### src/rtl/seq_gen.sv
// Serial pattern transmitter: loads a parallel pattern over a valid/ready handshake
// and shifts it out MSB-first, repeated load_rep+1 times with optional idle gaps.
module seq_gen #(
    parameter int   MAX_LEN    = 32,
    parameter int   LEN_W      = 6,
    parameter int   REP_W      = 4,
    parameter int   GAP_CYCLES = 0,
    parameter logic IDLE_LVL   = 1'b0
) (
    input  logic               clk,
    input  logic               rst,
    input  logic               load_valid,
    output logic               load_ready,
    input  logic [MAX_LEN-1:0] load_data,
    input  logic [LEN_W-1:0]   load_len,
    input  logic [REP_W-1:0]   load_rep,
    output logic               out,
    output logic               out_valid,
    output logic               frame_start,
    output logic               last,
    output logic               err
);

    localparam logic [1:0] IDLE  = 2'd0;
    localparam logic [1:0] SHIFT = 2'd1;
    localparam logic [1:0] GAP   = 2'd2;
    localparam int GAP_W = (GAP_CYCLES > 1) ? $clog2(GAP_CYCLES) : 1;

    logic [1:0]         state_reg;
    logic [MAX_LEN-1:0] pat_reg;
    logic [LEN_W-1:0]   len_reg;
    logic [LEN_W-1:0]   idx_reg;
    logic [REP_W-1:0]   rep_reg;
    logic [GAP_W-1:0]   gap_reg;
    logic               ready_en_reg;
    logic               out_reg;
    logic               out_valid_reg;
    logic               frame_start_reg;
    logic               last_reg;
    logic               err_reg;

    logic               final_bit;
    logic               accept;
    logic               len_bad;
    logic [LEN_W-1:0]   load_msb;
    logic [LEN_W-1:0]   restart_msb;

    // Selects one pattern bit through a shift so the index width never has to match the pattern width.
    function automatic logic pick(input logic [MAX_LEN-1:0] pat, input logic [LEN_W-1:0] idx);
        logic [MAX_LEN-1:0] s;
        s = pat >> idx;
        return s[0];
    endfunction

    assign final_bit   = (state_reg == SHIFT) && (idx_reg == '0) && (rep_reg == '0);
    assign load_ready  = ready_en_reg && ((state_reg == IDLE) || final_bit);
    assign accept      = load_valid && load_ready;
    assign len_bad     = (load_len == '0) || (32'(load_len) > 32'(MAX_LEN));
    assign load_msb    = load_len - LEN_W'(1);
    assign restart_msb = len_reg - LEN_W'(1);

    always_ff @(posedge clk) begin
        if (rst) begin
            state_reg       <= IDLE;
            idx_reg         <= '0;
            rep_reg         <= '0;
            gap_reg         <= '0;
            ready_en_reg    <= 1'b0;
            out_reg         <= IDLE_LVL;
            out_valid_reg   <= 1'b0;
            frame_start_reg <= 1'b0;
            last_reg        <= 1'b0;
            err_reg         <= 1'b0;
        end else begin
            ready_en_reg    <= 1'b1;
            out_reg         <= IDLE_LVL;
            out_valid_reg   <= 1'b0;
            frame_start_reg <= 1'b0;
            last_reg        <= 1'b0;
            err_reg         <= 1'b0;
            // A load can only be accepted in IDLE or on the final bit, so it takes priority.
            if (accept) begin
                if (len_bad) begin
                    err_reg   <= 1'b1;
                    state_reg <= IDLE;
                end else begin
                    pat_reg         <= load_data;
                    len_reg         <= load_len;
                    rep_reg         <= load_rep;
                    idx_reg         <= load_msb;
                    out_reg         <= pick(load_data, load_msb);
                    out_valid_reg   <= 1'b1;
                    frame_start_reg <= 1'b1;
                    last_reg        <= (load_len == LEN_W'(1)) && (load_rep == '0);
                    state_reg       <= SHIFT;
                end
            end else begin
                case (state_reg)
                    SHIFT: begin
                        if (idx_reg != '0) begin
                            idx_reg       <= idx_reg - LEN_W'(1);
                            out_reg       <= pick(pat_reg, idx_reg - LEN_W'(1));
                            out_valid_reg <= 1'b1;
                            last_reg      <= (idx_reg == LEN_W'(1)) && (rep_reg == '0);
                        end else if (rep_reg != '0) begin
                            rep_reg <= rep_reg - REP_W'(1);
                            if (GAP_CYCLES == 0) begin
                                idx_reg         <= restart_msb;
                                out_reg         <= pick(pat_reg, restart_msb);
                                out_valid_reg   <= 1'b1;
                                frame_start_reg <= 1'b1;
                                last_reg        <= (len_reg == LEN_W'(1)) && (rep_reg == REP_W'(1));
                            end else begin
                                gap_reg   <= GAP_W'(GAP_CYCLES - 1);
                                state_reg <= GAP;
                            end
                        end else begin
                            state_reg <= IDLE;
                        end
                    end
                    GAP: begin
                        if (gap_reg != '0) begin
                            gap_reg <= gap_reg - GAP_W'(1);
                        end else begin
                            idx_reg         <= restart_msb;
                            out_reg         <= pick(pat_reg, restart_msb);
                            out_valid_reg   <= 1'b1;
                            frame_start_reg <= 1'b1;
                            last_reg        <= (len_reg == LEN_W'(1)) && (rep_reg == '0);
                            state_reg       <= SHIFT;
                        end
                    end
                    default: state_reg <= IDLE;
                endcase
            end
        end
    end

    assign out         = out_reg;
    assign out_valid   = out_valid_reg;
    assign frame_start = frame_start_reg;
    assign last        = last_reg;
    assign err         = err_reg;

endmodule

### config.mk
export PLATFORM = ihp-sg13g2
export DESIGN_NAME = seq_gen
export DESIGN_NICKNAME = d
export VERILOG_FILES = /design/src/rtl/seq_gen.sv
export SDC_FILE = /design/constraint.sdc
export NUM_CORES = 1
export LEC_CHECK = 0
export BUFFER_PORTS_ARGS = -buffer_cell sg13g2_buf_2
export CAP_MARGIN = 25
export CELL_PAD_IN_SITES_DETAIL_PLACEMENT = 0
export CELL_PAD_IN_SITES_GLOBAL_PLACEMENT = 1
export CORE_AREA = 22 22 161 164
export CTS_CLUSTER_DIAMETER = 40
export DETAILED_ROUTE_END_ITERATION = 6
export DIE_AREA = 0 0 183 186
export PLACE_DENSITY = 0.69
export SLEW_MARGIN = 20
export SYNTH_ARGS = -nofsm -noshare
export SYNTH_HDL_FRONTEND = slang
export SYNTH_SLANG_ARGS = --single-unit
### constraint.sdc
create_clock -name clk -period 1.5 [get_ports clk]
set_input_delay 0.075 -clock clk [delete_from_list [all_inputs] [get_ports clk]]
set_output_delay 0.075 -clock clk [all_outputs]
set_load 0.01 [all_outputs]
==> flow_metrics.tcl, run 1 <==
set metrics [dict create \
    max_freq_mhz 724 \
    numPortBuffers 50 \
    seq_area_frac_synth_pct 40.9 \
    wl_metal2_mm 7.60 \
    clock-sinks 55 \
    core_um2 19400 \
    finalNonFillerCells 507 \
    syn-instance-count 375 \
    gp_congestion 0.511 \
    drv_slew 0 \
    ys_types 32 \
    n_antenna_cell 0 \
    die_w_um 183 \
    postSynthAreaPerCell_um2 17.6 \
    dp.cells 497 \
    ant_nets 0 \
    yosysMostFrequentCell "dfrbpq_1" \
    cts_buffers 9 \
    crit_arrival_ps 1430 \
    rows 37 \
    reg2reg_from "idx_reg[2]" \
    p_leak_nw 764 \
    fin_skew_ps 3.12 \
    period_needed_ps 1380 \
    crit_fanout 8 \
    wire_per_inst_um 28.8 \
    hold_path_class "input pin to flip-flop" \
    finalSetupViolations 0 \
    rsz0062_at_grt "false" \
    pwr_density_cell_nw_per_um2 574 \
    cts.reportedPaths.clkPinSlew_ps 30 \
    finalCritPeriodShare_pct 92.0 \
    max_cap_viol_count 0 \
    reg2reg_setup_slack_ps 120 \
    critical_path_class "flip-flop to flip-flop" \
    critPathMaxStageDelay_ps 220 \
    nFillCells 1227 \
    reg2reg_depth 8 \
    cts_root_buf "buf_8" \
    tightest_slew_ps 275 \
    crit_required_ps 1550 \
    outcome "finished clean" \
    die-area_um2 34000 \
    hold_path_depth 2 \
    layout-drive-gt1-share_pct 14.8 \
    cts_setup_buffers 0 \
    clock_path_buffers 2 \
    path_cells "buf_1, buf_1, buf_1, mux4_1, nand3_1, o21ai_1, o21ai_1, nand4_1" \
    min_from "load_data[6]" \
    vias 3096 \
    hold_violations 0 \
    synth_top_cell_area_share_pct 40.9 \
    cts.htree.levels 3 \
    start_kind "flip-flop" \
    relSlewSlack_pct 89.0 \
    yosysTopAreaCell "dfrbpq_1" \
    nWellTaps 0 \
    ys.flop_type "dfrbpq_1" \
    boundaryPins 51 \
    synthToLayoutAreaGrowth_pct 17.4 \
    whs_endpoint "pat_reg[6]" \
    synthTopCellsByArea "dfrbpq_1, mux2_1, mux4_1" \
    fin_setup_tns_ps 0 \
    first_pass_iters 4 \
    grt_pass1_wl_mm 22.7 \
    wirelength_mm 14.6 \
    grt_overflow 0 \
    grt_pass1_vias 3346 \
    avgViaCountPerCell 6.11 \
    clk_latency_ps 180 \
    syn_area_um2 6590 \
    wl_metal3_mm 6.62 \
    start_util_pct 34.0 \
    irDropWorstVdd_mv 3.47 \
    crit_path_frequent_cell "buf_1" \
    cts_tree "built" \
    cts_hold_buf 0 \
    cp_slowest_cell "buf_1" \
    grt_usage_pct 6.03 \
    cts_resized 0 \
    largest_reg_flops 32 \
    end_kind "flip-flop" \
    antenna_found_initial 0 \
    yosys-top-cells-count "dfrbpq_1, mux2_1, o21ai_1" \
    die_h_um 186 \
    drc 0 \
    drv_fanout 0 \
    hpwl_mm 11.9 \
    synth_warnings 1 \
    wl_metal4_um 362 \
    grt_max_degree 9 \
    synth-seq-cells 55 \
    drt_iter0_markers 202 \
    r2r_end "out" \
    final_nets 553 \
]
[stage by stage]
stage	cell area, µm²	power (mW)	setup WS [ps]	hold slack, ps	utilization [%]
finish	7740	4.44	120	94.5	39.9
global route	7740	4.66	2.08	72.8	39.9
CTS	7730	4.47	82.9	73.6	39.8
detailed placement	7510	3.65	72.7	276	38.7
global placement	7510	3.64	86.2	277	38.7
floorplan	6980	3.33	169	206	-
[area by class of cell]
type                    count  area, µm²  area share (%)
repair buffers            105        887            11.5
inverters                  11       59.9           0.774
clock inverters             1       5.44          0.0704
tie cells                  55        399            5.16
flip-flops and latches     55       2690            34.8
clock buffers               9        212            2.74
multi-input cells         271       3480            45.0
[critical path, delay by kind of cell, from the launching register on]
family / cells / cell delay, ps
simple gates: 2 / 160
flops: 1 / 190
buf+inv: 3 / 570
mux: 1 / 150
compound gates: 2 / 200
[cells by family after synthesis]
group	count (synthesis)	share of synthesized area [%]
flip-flops	55	40.9
AO/OA/AOI/OAI	73	11.2
AND/OR/NAND/NOR	125	17.5
XOR/XNOR	8	1.76
multiplexers	65	22.1
other	1	0.110
buffers and inverters	48	6.36
[power by group]
part / internal [mW] / switching, mW
clock network: 0.444 / 0.352
logic: 0.614 / 0.457
registers: 2.36 / 0.210
total: 3.42 / 1.02
[cells in the final DEF (no fill, tap or decap), types with 8 or more instances in the layout]
cell type	instances
tiehi	55
mux4_1	14
mux2_1	51
nand3_1	10
nor2b_1	9
inv_1	12
buf_8	9
dfrbpq_1	55
nor3_1	9
and2_1	9
a21o_1	8
nor2_1	19
buf_1	42
a21oi_1	25
buf_2	61
o21ai_1	28
nand2b_1	19
nand2_1	20
[worst max-delay path by stage]
stage / startpoint / slack (ps) / end
2_1_floorplan: len_reg[0] / 170 / out
3_3_place_gp: load_len[0] / 90 / pat_reg[11]
3_5_place_dp: load_len[0] / 70 / rep_reg[0]
4_1_cts: rep_reg[1] / 80 / pat_reg[5]
5_1_grt: idx_reg[3] / 2 / pat_reg[4]
6_report: idx_reg[2] / 120 / out
[per-layer routing]
| metal | up-vias | share of wire, % | track usage (%) |
|---|---|---|---|
| Metal4 | 2 | 2.5 | 0.0136 |
| Metal3 | 61 | 45 | 9.77 |
| Metal1 | 1613 | - | - |
| Metal5 | - | 0.27 | 0 |
| Metal2 | 1420 | 52 | 14.9 |
(Power assumes the default switching activity.)
==> run 2: changes to the inputs <==
Settings changed: ABC_AREA set to 1, CORE_AREA 22 22 161 164 to 22 22 158 161, DIE_AREA 0 0 183 186 to 0 0 180 183, PLACE_DENSITY 0.69 to 0.72, SKIP_CTS_REPAIR_TIMING set to 1.
==> run 2 against run 1 <==
Total power is 6.7% lower. Die area decreased by 3.2%. Register-to-register slack got worse by 20 ps. Via count rose by 11%. Flip-flop and latch count is the same. Count of clock-buffer cells in the layout is the same. Synthesized cell count up 25%. Clock power decreased by 33%. Sequential power is 5% lower. Cell count increased by 27%. Sequential share of layout area shrank 1.2 points. Largest cell class unchanged.
==> flow_metrics.tcl, run 2 <==
set metrics [dict create \
    ys_types 28 \
    max_freq_mhz 712 \
    cts_buffers 9 \
    n_antenna_cell 0 \
    die_w_um 180 \
    multi_input_area_um2 3140 \
    finalCritPeriodShare_pct 93.6 \
    wl_metal4_um 181 \
    cts.reportedPaths.clkPinSlew_ps 50 \
    period_needed_ps 1400 \
    synth_warnings 1 \
    numPortBuffers 50 \
    antenna_found_initial 0 \
    fin_ws_ps 95.3 \
    grt_usage_pct 6.36 \
    layout-drive-gt1-share_pct 15.5 \
    tightest_slew_ps 321 \
    seq_area_frac_synth_pct 42.8 \
    drc 0 \
    syn-instance-count 470 \
    r2r_end "out" \
    clk_latency_ps 240 \
    wl_metal3_mm 7.09 \
    fin_setup_tns_ps 0 \
    cts_tree "built" \
    largest_reg_flops 32 \
    pwr_density_cell_nw_per_um2 516 \
    drt_iter0_markers 104 \
    reg2reg_depth 10 \
    synthToLayoutAreaGrowth_pct 27.4 \
    nFillCells 1215 \
    boundaryPins 51 \
    wirelength_mm 15.4 \
    core_um2 18500 \
    reg2reg_from "idx_reg[0]" \
    fin_skew_ps 4.61 \
    finalSetupViolations 0 \
    hold_violations 0 \
    critical_path_class "flip-flop to flip-flop" \
    wl_metal2_mm 8.09 \
    outcome "finished clean" \
    final_nets 690 \
    yosysTopAreaCell "dfrbpq_1" \
    min_from "load_data[21]" \
    finalNonFillerCells 644 \
    nWellTaps 0 \
    die-area_um2 32900 \
    cts_root_buf "buf_4" \
    reg2reg_setup_slack_ps 100 \
    synth_top_cell_area_share_pct 42.8 \
    wire_per_inst_um 23.8 \
    rows 36 \
    crit_arrival_ps 1530 \
    hpwl_mm 12.3 \
    max_cap_viol_count 0 \
    rsz0062_at_grt "true" \
    post-route-util_pct 43.4 \
    hold_path_depth 3 \
    vias 3423 \
    clock_path_buffers 2 \
    pre_cts_ws_ps -36.9 \
    p_leak_nw 682 \
    irDropWorstVdd_mv 9.72 \
    grt_pass1_wl_mm 23.4 \
    final_cell_mix "nand2_1, buf_2, tiehi" \
    startpoint "idx_reg[0]" \
    layout_commonest_cell "nand2_1" \
    final-seq-area_um2 2700 \
    start_util_pct 34.0 \
    crit_required_ps 1620 \
    gp_congestion 0.504 \
    end_kind "flip-flop" \
    relSlewSlack_pct 87.2 \
    synth-seq-cells 55 \
    syn_area_um2 6290 \
    clock-sinks 55 \
    avgViaCountPerCell 5.32 \
    yosys-top-cells-count "nand2_1, dfrbpq_1, nand3_1" \
    postSynthAreaPerCell_um2 13.4 \
    grt_max_degree 9 \
    grt_pass1_vias 3484 \
    hold_path_class "input pin to flip-flop" \
    crit_end "out" \
    ant_nets 0 \
    synthTopCellsByArea "dfrbpq_1, nand2_1, nand3_1" \
    drv_fanout 0 \
    first_pass_iters 4 \
    dp.cells 601 \
    yosysMostFrequentCell "nand2_1" \
    power_mw 4.14 \
    grt_overflow 0 \
    ys.flop_type "dfrbpq_1" \
    start_kind "flip-flop" \
    die_h_um 183 \
    drv_slew 0 \
    cts.htree.levels 3 \
    crit_fanout 7 \
]
## run 2: stage by stage
stage          cell area [µm²]  hold WS (ps)
2_1_floorplan             6680           185
3_3_place_gp              7360           260
3_5_place_dp              7360           265
4_1_cts                   7500         -4.57
5_1_grt                   8020         0.232
6_report                  8020          13.8
## run 2: power breakdown
part,internal (mW),switching [mW]
registers,2.31,0.137
clock network,0.223,0.312
logic,0.499,0.660
total,3.03,1.11
## run 2: layer usage
layer	vias to the layer above	share of wire (%)	track usage (%)
Metal1	1885	-	-
Metal4	0	1.2	0
Metal2	1505	53	15.6
Metal3	33	46	10.5
Metal5	-	0	0
## run 2: cells by family after synthesis
group	after synthesis	share of synthesized area, %
AOI/OAI and AO/OA	88	13.2
xor gates and xnor gates	11	2.54
buffers and inverters	71	7.41
DFF	55	42.8
muxes	16	4.62
other	1	0.115
and+or+nand+nor	228	29.3
## run 2: layout make-up
| cell class | count | area share [%] |
|---|---|---|
| Multi-Input combinational cell | 343 | 39.1 |
| Tie cell | 55 | 4.98 |
| Inverter | 52 | 3.58 |
| Sequential cell | 55 | 33.7 |
| Clock buffer | 9 | 1.63 |
| Clock inverter | 1 | 0.0679 |
| Timing Repair Buffer | 129 | 17.0 |
## run 2: how the worst min path moves through the flow
stage                             end  slack (ps)
after floorplan           pat_reg[22]         190
after global placement    pat_reg[20]         260
after detailed placement  pat_reg[20]         260
after CTS                 pat_reg[20]          -5
after global routing      pat_reg[21]         0.2
final                     pat_reg[21]          10
## run 2: worst max-delay path, cell delays in order (launching register included)
cell and delay (ps):
dfrbpq_2 190, nor2_2 70, buf_1 210, xnor2_1 290, nand3_1 150, nand3_1 70, nand3_1 70, nand3_1 50
nand2_1 70, nand2_1 40, a21oi_1 70
==> run 3: changes to the inputs <==
Settings changed: BUFFER_PORTS_ARGS -buffer_cell sg13g2_buf_2 to unset, CORE_AREA 22 22 158 161 to 25 25 161 164, DIE_AREA 0 0 180 183 to 0 0 186 189, DONT_BUFFER_PORTS set to 1, PLACE_DENSITY 0.72 to 0.68.
==> run 3 against run 2 <==
The flow now finishes with violations (negative hold slack). Critical path depth increased by 3. Register-to-register slack got worse by 20 ps. Sequential power about the same. Die area increased by 6.7%. Utilization decreased by 1.3 points. Count of clock-buffer cells in the layout unchanged. Sequential share of layout area increased by 1.1 points. Non-clock buffer count decreased by 37. Clock power increased by 0.9%. Setup slack got worse by 17 ps. Largest power group unchanged.
==> flow_metrics.tcl, run 3 (same netlist as run 2, synthesis figures left out) <==
set metrics [dict create \
    drv_slew 0 \
    reg2reg_from "idx_reg[0]" \
    hold_path_class "input pin to flip-flop" \
    drt_iter0_markers 126 \
    wire_per_inst_um 26.3 \
    cts.reportedPaths.clkPinSlew_ps 50 \
    rsz0062_at_grt "true" \
    clock-sinks 55 \
    grt_pass1_vias 3313 \
    cts_buffers 9 \
    period_needed_ps 1420 \
    avgViaCountPerCell 5.59 \
    die-area_um2 35200 \
    end_kind "flip-flop" \
    cts_tree "built" \
    place_area_um2 6870 \
    drv_fanout 0 \
    critical_path_class "flip-flop to flip-flop" \
    gp_congestion 0.512 \
    vias 3394 \
    rows 36 \
    final_area_um2 7750 \
    hold_path_depth 1 \
    r2r_end "pat_reg[22]" \
    outcome "finished with violations" \
    numPortBuffers 0 \
    fin_hold_ws_ps -117 \
    final_nets 653 \
    fin_skew_ps 5.26 \
    boundaryPins 51 \
    grt_overflow 0 \
    first_pass_iters 4 \
    reg2reg_setup_slack_ps 80 \
    wirelength_mm 16.0 \
    grt_pass1_wl_mm 23.0 \
    p_leak_nw 696 \
    core_um2 18400 \
    hpwl_mm 12.4 \
    clk_latency_ps 240 \
    n_antenna_cell 0 \
    max_cap_viol_count 0 \
    die_h_um 189 \
    final_cell_mix "nand2_1, tiehi, nand3_1, dfrbpq_1, inv_1" \
    power_mw 4.11 \
    reg2reg_depth 13 \
    crit_arrival_ps 1520 \
    dp.cells 552 \
    cts_root_buf "buf_4" \
    fin_setup_tns_ps 0 \
    cts.htree.levels 3 \
    tightest_slew_ps 290 \
    clock_path_buffers 2 \
    pwr_density_cell_nw_per_um2 529 \
    crit_fanout 7 \
    layout-drive-gt1-share_pct 7.74 \
    irDropWorstVdd_mv 13.2 \
    max_freq_mhz 703 \
    startpoint "idx_reg[0]" \
    start_util_pct 34.2 \
    start_kind "flip-flop" \
    finalNonFillerCells 607 \
    largest_reg_flops 32 \
    relSlewSlack_pct 88.4 \
    crit_required_ps 1600 \
    drc 0 \
    die_w_um 186 \
    hold_violations 7 \
    violations "negative hold slack" \
    finalCritPeriodShare_pct 94.8 \
    grt_usage_pct 6.01 \
    crit_end "pat_reg[22]" \
    grt_max_degree 9 \
    nWellTaps 0 \
    finalSetupViolations 0 \
    layout_commonest_cell "nand2_1" \
    antenna_found_initial 0 \
    ant_nets 0 \
    synthToLayoutAreaGrowth_pct 23.3 \
]
-- run 3: cell count changes in the layout (fill, tap and decap cells not counted), moves of 4 or more --
| cell | delta |
|---|---|
| buf_2 | -52 |
| dlygate4sd3_1 | +15 |
| buf_1 | +6 |
| buf_4 | -5 |
| nor2_1 | -4 |
| nor2_2 | +4 |
-- run 3: per-stage QoR --
stage / util, % / worst slack (ps)
global route: 42.1 / -36.6
detailed placement: 37.3 / -1.38
floorplan: - / 54.6
finish: 42.1 / 78.5
CTS: 38.1 / -23.4
global placement: 37.3 / -14.9
-- run 3: layer usage --
layer	track usage, %	routed length, µm	up-vias
Metal1	-	-	1815
Metal2	13.8	7680	1484
Metal3	10.5	7570	89
Metal4	0	693	6
Metal5	0	12	-
-- run 3: where the power goes --
group	internal (mW)	total (mW)	switching (mW)
sequential	2.31	2.45	0.141
combinational	0.471	1.12	0.647
clock	0.224	0.541	0.316
-- run 3: worst max-delay path: stages (launching register included) --
cell      delay, ps
dfrbpq_2        190
nor2_2           70
nand2_2          70
nor2_2           80
nand2b_2         60
inv_2            50
a21oi_2          70
nor2b_2          80
nand2_2          60
nor2b_2          60
nand2_2         130
buf_8           130
buf_1           100
o21ai_1         120
-- run 3: area by class of cell --
type | instances | area (µm²)
Clock buffer | 9 | 131
Clock inverter | 1 | 5.44
Tie cell | 55 | 399
Multi-Input combinational cell | 343 | 3160
Sequential cell | 55 | 2700
Inverter | 52 | 288
Timing Repair Buffer | 92 | 1080
Fill cell | 1185 | 10700
-- run 3: worst min-delay path by stage --
| stage | from | endpoint | slack, ps |
|---|---|---|---|
| after floorplan | load_data[22] | pat_reg[22] | 190 |
| after global placement | rst | idx_reg[1] | 130 |
| after detailed placement | rst | idx_reg[1] | 140 |
| after CTS | rst | idx_reg[5] | -140 |
| after global routing | rst | idx_reg[1] | -150 |
| final | rst | idx_reg[5] | -120 |
